`src/rtl/transpose_bank_controller.sv`:
```
// Ping-pong transpose bank sequencer: skewed row writes, look-ahead column reads.
// Optional stall counters are enabled with `define TRANSPOSE_CTRL_PERF_EN.
module transpose_bank_controller #(
  parameter  int NUM_PE     = 8,
  localparam int ADDR_WIDTH = $clog2(NUM_PE)
) (
  input  logic                           clk,
  input  logic                           rst_n,
  input  logic                           in_valid,
  output logic                           in_ready,
  output logic                           out_valid,
  input  logic                           out_ready,
  output logic                           out_last,
  output logic [ADDR_WIDTH-1:0]          wr_rot,
  output logic [ADDR_WIDTH-1:0]          rd_rot,
  output logic                           rd_buf_sel,
  output logic [NUM_PE-1:0]              we0,
  output logic [NUM_PE-1:0]              we1,
  output logic [NUM_PE*ADDR_WIDTH-1:0]   waddr0,
  output logic [NUM_PE*ADDR_WIDTH-1:0]   waddr1,
  output logic [NUM_PE*ADDR_WIDTH-1:0]   raddr0,
  output logic [NUM_PE*ADDR_WIDTH-1:0]   raddr1
`ifdef TRANSPOSE_CTRL_PERF_EN
  ,
  output logic [31:0]                    in_stall_cnt,
  output logic [31:0]                    out_stall_cnt
`endif
);

  typedef enum logic {S_IDLE, S_ACTIVE} state_t;

  localparam logic [ADDR_WIDTH-1:0] LAST_ROW = ADDR_WIDTH'(NUM_PE - 1);
  localparam logic [ADDR_WIDTH-1:0] LSB_ONE  = ADDR_WIDTH'(1);

  logic                  r_wr_buf;
  logic [ADDR_WIDTH-1:0] r_wr_row;
  logic [1:0]            r_full;
  logic                  r_rd_buf;
  logic [ADDR_WIDTH-1:0] r_rd_row;
  state_t                r_state;

  logic                  w_wr_fire;
  logic                  w_rd_fire;
  logic                  w_wr_done;
  logic                  w_rd_done;
  logic [1:0]            w_full_nxt;
  logic [1:0]            w_wr_set;
  state_t                w_next_state;
  logic [ADDR_WIDTH-1:0] w_next_row;
  logic                  w_next_buf;
  logic [ADDR_WIDTH-1:0] w_ra;

  assign in_ready   = !r_full[r_wr_buf];
  assign w_wr_fire  = in_valid && in_ready;
  assign out_valid  = (r_state == S_ACTIVE);
  assign w_rd_fire  = out_valid && out_ready;
  assign w_wr_done  = w_wr_fire && (r_wr_row == LAST_ROW);
  assign w_rd_done  = w_rd_fire && (r_rd_row == LAST_ROW);
  assign wr_rot     = r_wr_row;
  assign rd_rot     = r_rd_row;
  assign rd_buf_sel = r_rd_buf;
  assign out_last   = out_valid && (r_rd_row == LAST_ROW);
  // A set is write-owned only while it is not full; a full set belongs to the reader.
  assign w_wr_set   = {r_wr_buf && in_ready, !r_wr_buf && in_ready};

  always_comb begin
    w_full_nxt = r_full;
    if (w_wr_done) w_full_nxt[r_wr_buf] = 1'b1;
    if (w_rd_done) w_full_nxt[r_rd_buf] = 1'b0;
  end

  always_comb begin
    w_next_state = r_state;
    w_next_row   = r_rd_row;
    w_next_buf   = r_rd_buf;
    case (r_state)
      S_IDLE: begin
        if (r_full[r_rd_buf]) begin
          w_next_state = S_ACTIVE;
          w_next_row   = '0;
        end
      end
      S_ACTIVE: begin
        if (w_rd_fire) begin
          if (r_rd_row == LAST_ROW) begin
            w_next_buf   = !r_rd_buf;
            w_next_row   = '0;
            w_next_state = r_full[!r_rd_buf] ? S_ACTIVE : S_IDLE;
          end else begin
            w_next_row = r_rd_row + 1'b1;
          end
        end
      end
    endcase
  end

  // Read addresses lead the registered row by one cycle to cover bank read latency;
  // non-written sets get raddr^1 on the write port so bank forwarding never hits.
  always_comb begin
    we0    = {NUM_PE{w_wr_fire && !r_wr_buf}};
    we1    = {NUM_PE{w_wr_fire && r_wr_buf}};
    raddr0 = '0;
    raddr1 = '0;
    waddr0 = '0;
    waddr1 = '0;
    w_ra   = '0;
    for (int unsigned b = 0; b < NUM_PE; b++) begin
      w_ra = ADDR_WIDTH'(b) - w_next_row;
      if (w_next_state == S_ACTIVE) begin
        if (w_next_buf) raddr1[b*ADDR_WIDTH +: ADDR_WIDTH] = w_ra;
        else            raddr0[b*ADDR_WIDTH +: ADDR_WIDTH] = w_ra;
      end
      waddr0[b*ADDR_WIDTH +: ADDR_WIDTH] = w_wr_set[0] ? r_wr_row
                                         : (raddr0[b*ADDR_WIDTH +: ADDR_WIDTH] ^ LSB_ONE);
      waddr1[b*ADDR_WIDTH +: ADDR_WIDTH] = w_wr_set[1] ? r_wr_row
                                         : (raddr1[b*ADDR_WIDTH +: ADDR_WIDTH] ^ LSB_ONE);
    end
  end

  always_ff @(posedge clk or negedge rst_n) begin
    if (!rst_n) begin
      r_wr_buf <= 1'b0;
      r_wr_row <= '0;
      r_full   <= '0;
      r_rd_buf <= 1'b0;
      r_rd_row <= '0;
      r_state  <= S_IDLE;
    end else begin
      r_full <= w_full_nxt;
      if (w_wr_fire) begin
        if (r_wr_row == LAST_ROW) begin
          r_wr_row <= '0;
          r_wr_buf <= !r_wr_buf;
        end else begin
          r_wr_row <= r_wr_row + 1'b1;
        end
      end
      r_state  <= w_next_state;
      r_rd_row <= w_next_row;
      r_rd_buf <= w_next_buf;
    end
  end

`ifdef TRANSPOSE_CTRL_PERF_EN
  logic [31:0] r_in_stall_cnt;
  logic [31:0] r_out_stall_cnt;

  always_ff @(posedge clk or negedge rst_n) begin
    if (!rst_n) begin
      r_in_stall_cnt  <= '0;
      r_out_stall_cnt <= '0;
    end else begin
      if (in_valid && !in_ready && (r_in_stall_cnt != '1))
        r_in_stall_cnt <= r_in_stall_cnt + 1'b1;
      if (out_valid && !out_ready && (r_out_stall_cnt != '1))
        r_out_stall_cnt <= r_out_stall_cnt + 1'b1;
    end
  end

  assign in_stall_cnt  = r_in_stall_cnt;
  assign out_stall_cnt = r_out_stall_cnt;
`endif

endmodule
```
`config.mk`:
```
export PLATFORM = asap7
export DESIGN_NAME = transpose_bank_controller
export DESIGN_NICKNAME = d
export VERILOG_FILES = /design/src/rtl/transpose_bank_controller.sv
export SDC_FILE = /design/constraint.sdc
export NUM_CORES = 1
export LEC_CHECK = 0
export BUFFER_PORTS_ARGS = -buffer_cell BUFx2_ASAP7_75t_R
export CAP_MARGIN = 20
export CORE_MARGIN = 1.2
export CORE_UTILIZATION = 44
export CORNER = TC
export CTS_CLUSTER_SIZE = 8
export DETAILED_ROUTE_END_ITERATION = 12
export GPL_TIMING_DRIVEN = 0
export PLACE_DENSITY = 0.82
export SYNTH_ARGS = -nofsm -noshare
export SYNTH_HDL_FRONTEND = slang
export SYNTH_SLANG_ARGS = --single-unit
```
`constraint.sdc`:
```
# times in ps, capacitances in fF
create_clock -name clk -period 470 [get_ports clk]
set_input_delay 94 -clock clk [delete_from_list [all_inputs] [get_ports clk]]
set_output_delay 94 -clock clk [all_outputs]
set_load 10 [all_outputs]
```
==> results of run 1 <==
## cells by family (layout without fill, tap and decap cells)
logic type	after synthesis	after routing	share of synthesized area (%)
DFF	11	11	17.50
and+or+nand+nor	74	74	28.40
buffers and inverters	85	224	25.21
xor gates and xnor gates	4	4	2.693
AOI/OAI and AO/OA	56	56	26.01
other	1	11	0.1836
## per-stage QoR
step | instances | hold slack [ps] | TNS (ps)
after global placement | 417 | 81.55 | 0
after detailed placement | 417 | 82.07 | 0
after global routing | 432 | 49.74 | -67.95
final | 432 | 49.61 | 0
after CTS | 427 | 50.12 | -295.6
after floorplan | 241 | 72.84 | -27.62
## sequential cells by signal (all words and copies together) (netlist names)
name        count
rd_rot          3
r_full          2
out_valid       1
r_wr_buf        1
rd_buf_sel      1
wr_rot          3
## final cells by class
type	count	share of cell area, %
buffer	64	13.57
clock buffer	4	0.7642
inverter	18	2.254
multi-input combinational	134	35.84
sequential	11	10.93
tap	52	3.974
tie	11	1.261
timing repair buffer	138	31.41
## worst max-delay path, stage by stage, from the launching register on
cell and delay [ps]:
DFFASRHQNx1 66, OR4x2 58, BUFx3 26, OAI21x1 10
OA211x2 42, NOR2x2 23, BUFx6f 23, AOI22x1 27
BUFx3 28, BUFx6f 22
## what timing repair did
action | CTS | global route
endpoints found under the setup margin | 85 | 68
resized for setup | 63 | 17
pin swaps | 8 | 4
hold buffers | 0 | 0
setup buffers | 6 | 7
cloned | 1 | 0
hold endpoints to repair | 0 | 0
## final timing paths
check / from / end / slack, ps / depth (start not counted)
max reg2reg: r_full[1]$_DFF_PN0_ / rd_rot[2]$_DFF_PN0_ / 198 / 7
min reg2reg: wr_rot[1]$_DFFE_PN0P_ / wr_rot[1]$_DFFE_PN0P_ / 82 / 1
min in group clk: wr_rot[1]$_DFFE_PN0P_ / wr_rot[1]$_DFFE_PN0P_ / 82 / 1
min: rst_n / r_full[1]$_DFF_PN0_ / 50 / 1
max in group asynchronous: rst_n / wr_rot[1]$_DFFE_PN0P_ / 403 / 1
max: rd_rot[0]$_DFF_PN0_ / waddr1[6] / 6 / 9
## cell usage after synthesis (4+ instances only)
| cell | instances |
|---|---|
| OA211x2 | 4 |
| XNOR2x2 | 4 |
| AOI22x1 | 4 |
| BUFx2 | 60 |
| OR2x2 | 4 |
| OAI21x1 | 15 |
| BUFx6f | 4 |
| NAND2x1 | 9 |
| INVx1 | 18 |
| DFFASRHQNx1 | 11 |
| AND3x1 | 7 |
| AND2x2 | 22 |
| NOR2x1 | 22 |
| AO21x2 | 8 |
| AOI21x1 | 4 |
| AO21x1 | 7 |
| OA21x2 | 11 |
## per-layer routing
metal,global-route usage [%],wire length (um)
M2,21.76,289
M3,16.63,333
M4,3.437,99
M5,2.044,21
M6,0,0
M7,0,0
==> results.toml, run 1 <==
[layout]
antenna_cells = 0
drive_above_1_share_pct = 70.79
seqCellArea_sq_um = 4.170
nNetsFinal = 385
mostFrequentLayoutCells = "BUFx2, BUFx3, AND2x2"
fill_cells = 276
layout_commonest_cell = "BUFx2"
syn_to_final_growth_pct = 60.16
multi_input_area_sq_um = 13.68
post-route-util_pct = 74.56
fin_area_sq_um = 38.16

[yosys]
yosysSeqAreaShare_pct = 17.50
ys_seq_elements = 11
netlist_area_sq_um = 23.82
async_flop_share_pct = 100.0
synth_area_per_cell_sq_um = 0.1031
synth_top_area_share_pct = 18.36
ys_types = 28
synth_top_flop_cell = "DFFASRHQNx1"
yosysWarningCount = 1
synth.area.top_cells = "BUFx2, DFFASRHQNx1, AND2x2, NOR2x1, OAI21x1"
postSynthCellCount = 231
yosysTopAreaCell = "BUFx2"

[floorplan]
boundaryPins = 126
start_util_pct = 46.55
die_w_um = 9.758
row_count = 26
die_h_um = 9.758
die_area_sq_um = 95.22
core_area_sq_um = 51.18

[timing]
setup_viol = 0
slew_viol_final = 0
rsz0062_at_grt = "yes"
slew_headroom_pct = 66.62
min_period_ps = 463.9
fmax_mhz = 2156
fin_skew_ps = 2.364
fin_crit_sh_pct = 98.69
worst_pin_slew_ps = 106.8
hold_violations = 0
setup_ws_ps = 6.141

[place]
hpwl_um = 621
dpl_worst_slack_ps = 1.368
place_congestion = 0.5721
placedInstanceArea_sq_um = 35.17
port_buffers = 124

[global_route]
grt_max_degree = 12
first_global_vias = 2223
grt_use_total_pct = 9.062
grt_pass1_wl_um = 1150
grt-ovfl-total = 0

[clocking]
cts_tree = "built"
insertion_delay_ps = 40
htreeDepth = 1
cts_inserted_buffers = 3
root_buffer = "BUFx2"
clock_path_buffers = 2
clk_pin_slew_ps = 20
cts_num_sinks = 11

[worst_setup_path]
end_kind = "output pin"
critPathRequiredTime_ps = 376
cp_max_fo = 6
crit_path_start_kind = "flip-flop"
arrival_ps = 370
crit_type = "flip-flop to output pin"

[drt]
initialDrtViolationCount = 58
vias = 2483
wl_per_cell_um = 1.722
drc = 0
routed_wl_um = 744
firstDrtPassIters = 4
routed_via_density = 5.748
antenna_left = 0

[outcome]
status = "finished clean"

[min_path]
min_path_type = "input pin to asynchronous set/reset pin"

[flow_run]
maxCapViolations = 0
Power of run 1 is left out: the tool's default activity adds up to more than one toggle a clock period on the data nets, which glitch-free logic cannot reach.
==> run 2: changes to the inputs <==
- PLACE_DENSITY: 0.82 -> 0.86
==> results.toml, run 2 (synthesis gave the netlist of run 1 again) <==
[outcome]
status = "finished clean"

[floorplan]
die_h_um = 9.758
start_util_pct = 46.55
core_area_sq_um = 51.18
boundaryPins = 126
die_area_sq_um = 95.22
die_w_um = 9.758
row_count = 26

[timing]
slew_viol_final = 0
min_period_ps = 464.2
hold_violations = 0
fin_crit_sh_pct = 98.78
setup_viol = 0
whs_ps = 49.47
fmax_mhz = 2154
fin_skew_ps = 2.569
worst_pin_slew_ps = 111.4
finalSetupTns_ps = 0
slew_headroom_pct = 65.19
rsz0062_at_grt = "yes"

[place]
hpwl_um = 635.1
place_congestion = 0.5849
dp_cells = 417
port_buffers = 124

[drt]
initialDrtViolationCount = 32
drc = 0
routedLengthm2_um = 283
routed_wl_um = 741
dr_wl_m4_um = 100
firstDrtPassIters = 4
vias = 2497
wl_per_cell_um = 1.735
antenna_left = 0
wl_m3_um = 332
routed_via_density = 5.848

[clocking]
insertion_delay_ps = 40
clock_path_buffers = 2
clk_pin_slew_ps = 21
root_buffer = "BUFx2"
cts_num_sinks = 11
htreeDepth = 1
cts_tree = "built"
cts_inserted_buffers = 3

[global_route]
first_global_vias = 2284
grt-ovfl-total = 0
grt_max_degree = 12
grt_use_total_pct = 9.313
grt_pass1_wl_um = 1175

[layout]
fill_cells = 275
fin_cells = 427
multi_input_area_sq_um = 13.68
antenna_cells = 0
syn_to_final_growth_pct = 55.69
mostFrequentLayoutCells = "BUFx2, BUFx3, AND2x2"
nNetsFinal = 380
seqCellArea_sq_um = 4.170
layout_commonest_cell = "BUFx2"
drive_above_1_share_pct = 70.40

[worst_setup_path]
crit_type = "flip-flop to output pin"
end_kind = "output pin"
critPathRequiredTime_ps = 376
arrival_ps = 370
cp_max_fo = 6
crit_path_start_kind = "flip-flop"

[flow_run]
maxCapViolations = 0

[min_path]
min_path_type = "input pin to asynchronous set/reset pin"
## run 2: area by class of cell
class,instances,share of cell area (%)
Inverter,18,2.319
Multi-Input combinational cell,134,36.87
Tie cell,11,1.297
Clock buffer,4,0.7862
Buffer,64,13.99
Sequential cell,11,11.24
Tap cell,52,4.088
Timing Repair Buffer,133,29.40
## run 2: path summary, 6_finish.rpt
| check | cells past startpoint | start | end | slack (ps) |
|---|---|---|---|---|
| min in group clk | 1 | wr_rot[1]$_DFFE_PN0P_ | wr_rot[1]$_DFFE_PN0P_ | 82 |
| setup / recovery | 8 | rd_rot[2]$_DFF_PN0_ | waddr1[6] | 6 |
| max in group asynchronous | 1 | rst_n | wr_rot[1]$_DFFE_PN0P_ | 403 |
| hold reg to reg | 1 | wr_rot[1]$_DFFE_PN0P_ | wr_rot[1]$_DFFE_PN0P_ | 82 |
| hold / removal | 1 | rst_n | rd_buf_sel$_DFF_PN0_ | 49 |
| setup reg to reg | 6 | rd_buf_sel$_DFF_PN0_ | rd_rot[2]$_DFF_PN0_ | 199 |
## run 2: worst max-delay path: stages, from the launching register on
cell and delay [ps]:
DFFASRHQNx1 64, OR4x2 59, OR4x1 39, OA211x2 46, NOR2x2 23, BUFx6f 23, AOI22x1 22, BUFx3 28
BUFx6f 22
## run 2: per-layer routing
layer,part of all wire (%),vias up,GRT usage (%)
M7,0,-,0
M5,3.2,0,2.131
M4,13,40,3.940
M6,0,0,0
M1,-,974,-
M2,38,1257,20.93
M3,45,226,18.01
## run 2: per-stage QoR
| stage | instance area (sq um) | utilization (%) | worst slack, ps |
|---|---|---|---|
| floorplan | 24.61 | - | -4.603 |
| finish | 37.09 | 72.48 | 5.752 |
| CTS | 37.18 | 72.65 | -5.797 |
| global placement | 35.17 | 68.72 | 3.805 |
| detailed placement | 35.17 | 68.72 | 0.3063 |
| global route | 37.09 | 72.48 | -6.760 |
## run 2: timing repair
action,in CTS,in global routing
gates resized for setup,43,10
hold buffers,0,0
gates cloned,1,0
endpoints found under the setup margin,85,62
pin swaps,7,5
setup buffers,8,0
Power of run 2 is left out for the same reason.
==> run 3: changes to the inputs <==
- BUFFER_PORTS_ARGS: -buffer_cell BUFx2_ASAP7_75t_R -> default
- CORE_UTILIZATION: 44 -> 55
- DONT_BUFFER_PORTS: default -> 1
- PLACE_DENSITY: 0.86 -> 0.77
==> results.toml, run 3 (synthesis gave the netlist of run 1 again) <==
[floorplan]
die_area_sq_um = 80.66
start_util_pct = 58.71
core_area_sq_um = 40.58
boundaryPins = 126
die_w_um = 8.981
die_h_um = 8.981
row_count = 23

[worst_setup_path]
crit_path_start_kind = "flip-flop"
cp_top_family = "compound AO/OA/AOI/OAI gates"
r2r_end = "wr_rot[2]$_DFFE_PN0P_"
crit_type = "flip-flop to output pin"
crit_path_cell_trace = "BUFx3 -> OR4x2 -> BUFx3 -> OAI21x1 -> OA211x2 -> NOR2x2 -> BUFx6f -> AOI22x1 -> BUFx6f"
ff2ff_setup_slack_ps = 172
crit_buf_inv = 4
cp_max_fo = 5
r2r_cells = 6
arrival_ps = 393
critPathRequiredTime_ps = 376
worst_path_largest_cell_delay_ps = 64
regToRegStartpoint = "r_wr_buf$_DFFE_PN0P_"
crit_slowest_cell = "AOI22x1"
end_kind = "output pin"

[place]
place_congestion = 0.5660
hpwl_um = 553
placedInstanceArea_sq_um = 25.95
dpl_worst_slack_ps = -23.84
port_buffers = 0

[layout]
post-route-util_pct = 78.73
mostFrequentLayoutCells = "BUFx6f, BUFx3, BUFx2"
nNetsFinal = 269
drive_above_1_share_pct = 63.26
antenna_cells = 0
layout_commonest_cell = "BUFx6f"
syn_to_final_growth_pct = 34.09
fin_area_sq_um = 31.94

[timing]
worst_pin_slew_ps = 138.3
setup_viol = 25
slew_headroom_pct = 56.77
rsz0062_at_grt = "yes"
fmax_mhz = 2052
min_period_ps = 487.3
slew_viol_final = 0
fin_crit_sh_pct = 103.7
hold_violations = 0
setup_ws_ps = -17.28
fin_skew_ps = 3.584

[min_path]
min_path_type = "input pin to asynchronous set/reset pin"

[outcome]
status = "finished, violations left"
violations = "setup timing"

[clocking]
htreeDepth = 1
cts_inserted_buffers = 3
insertion_delay_ps = 42
clk_pin_slew_ps = 23
clock_path_buffers = 2
cts_num_sinks = 11
hold_buffers = 0
root_buffer = "BUFx2"
cts_tree = "built"

[global_route]
grt-ovfl-total = 0
grt_max_degree = 12
grt_use_total_pct = 10.65
grt_pass1_wl_um = 1069
first_global_vias = 1895

[flow_run]
maxCapViolations = 0

[drt]
vias = 2285
firstDrtPassIters = 2
routed_via_density = 7.371
initialDrtViolationCount = 26
wl_per_cell_um = 2.490
drc = 0
routed_wl_um = 772
antenna_left = 0
==> run 3: metrics by stage <==
| step | std cells | hold WS (ps) | TNS (ps) |
|---|---|---|---|
| floorplan | 241 | 72.84 | -27.62 |
| global placement | 287 | 73.05 | -346.2 |
| detailed placement | 287 | 73.07 | -399.9 |
| CTS | 304 | 24.50 | -363.5 |
| global route | 310 | 21.94 | -405.7 |
| finish | 310 | 24.79 | -183.7 |
==> run 3: worst reg2reg max path, stage delays in order (launching register included) <==
cell         delay (ps)
DFFASRHQNx1          80
NAND2x1              35
OA21x2               31
INVx1                43
AND3x1               41
AND2x2               24
XNOR2x2              28
==> run 3: final cells by class <==
| cell class | instances | area, sq um |
|---|---|---|
| fill | 178 | 8.631 |
| clock buffer | 4 | 0.2916 |
| buffer | 64 | 7.990 |
| timing repair buffer | 22 | 2.216 |
| tie | 11 | 0.4811 |
| tap | 46 | 1.341 |
| sequential | 11 | 4.170 |
| inverter | 18 | 0.9331 |
| multi-input combinational | 134 | 14.52 |
==> run 3: how the worst max path moves through the flow <==
| stage | from | to | cells past startpoint |
|---|---|---|---|
| 2_1_floorplan | rd_rot[2]$_DFF_PN0_ | raddr1[12] | 8 |
| 3_3_place_gp | rd_rot[0]$_DFF_PN0_ | raddr1[15] | 7 |
| 3_5_place_dp | rd_rot[2]$_DFF_PN0_ | raddr1[21] | 8 |
| 4_1_cts | rd_rot[2]$_DFF_PN0_ | waddr1[15] | 8 |
| 5_1_grt | out_valid$_DFF_PN0_ | waddr1[6] | 9 |
| 6_report | out_valid$_DFF_PN0_ | waddr1[15] | 9 |
==> run 3: timing repair <==
item | 4_1_cts | 5_1_grt
setup buffers | 13 | 9
gates cloned | 1 | 0
hold endpoints to repair | 0 | 0
pin swaps | 16 | 14
gates resized for setup | 116 | 20
setup endpoints to repair | 74 | 56
==> run 3: routing by layer <==
| metal | GRT usage (%) | vias to the layer above | wire (um) |
|---|---|---|---|
| M1 | - | 752 | - |
| M2 | 20.48 | 1167 | 226 |
| M3 | 22.09 | 298 | 359 |
| M4 | 4.953 | 68 | 136 |
| M5 | 4.345 | 0 | 49 |
| M6 | 0 | 0 | 0 |
| M7 | 0 | - | 0 |
Power of run 3 is left out for the same reason.
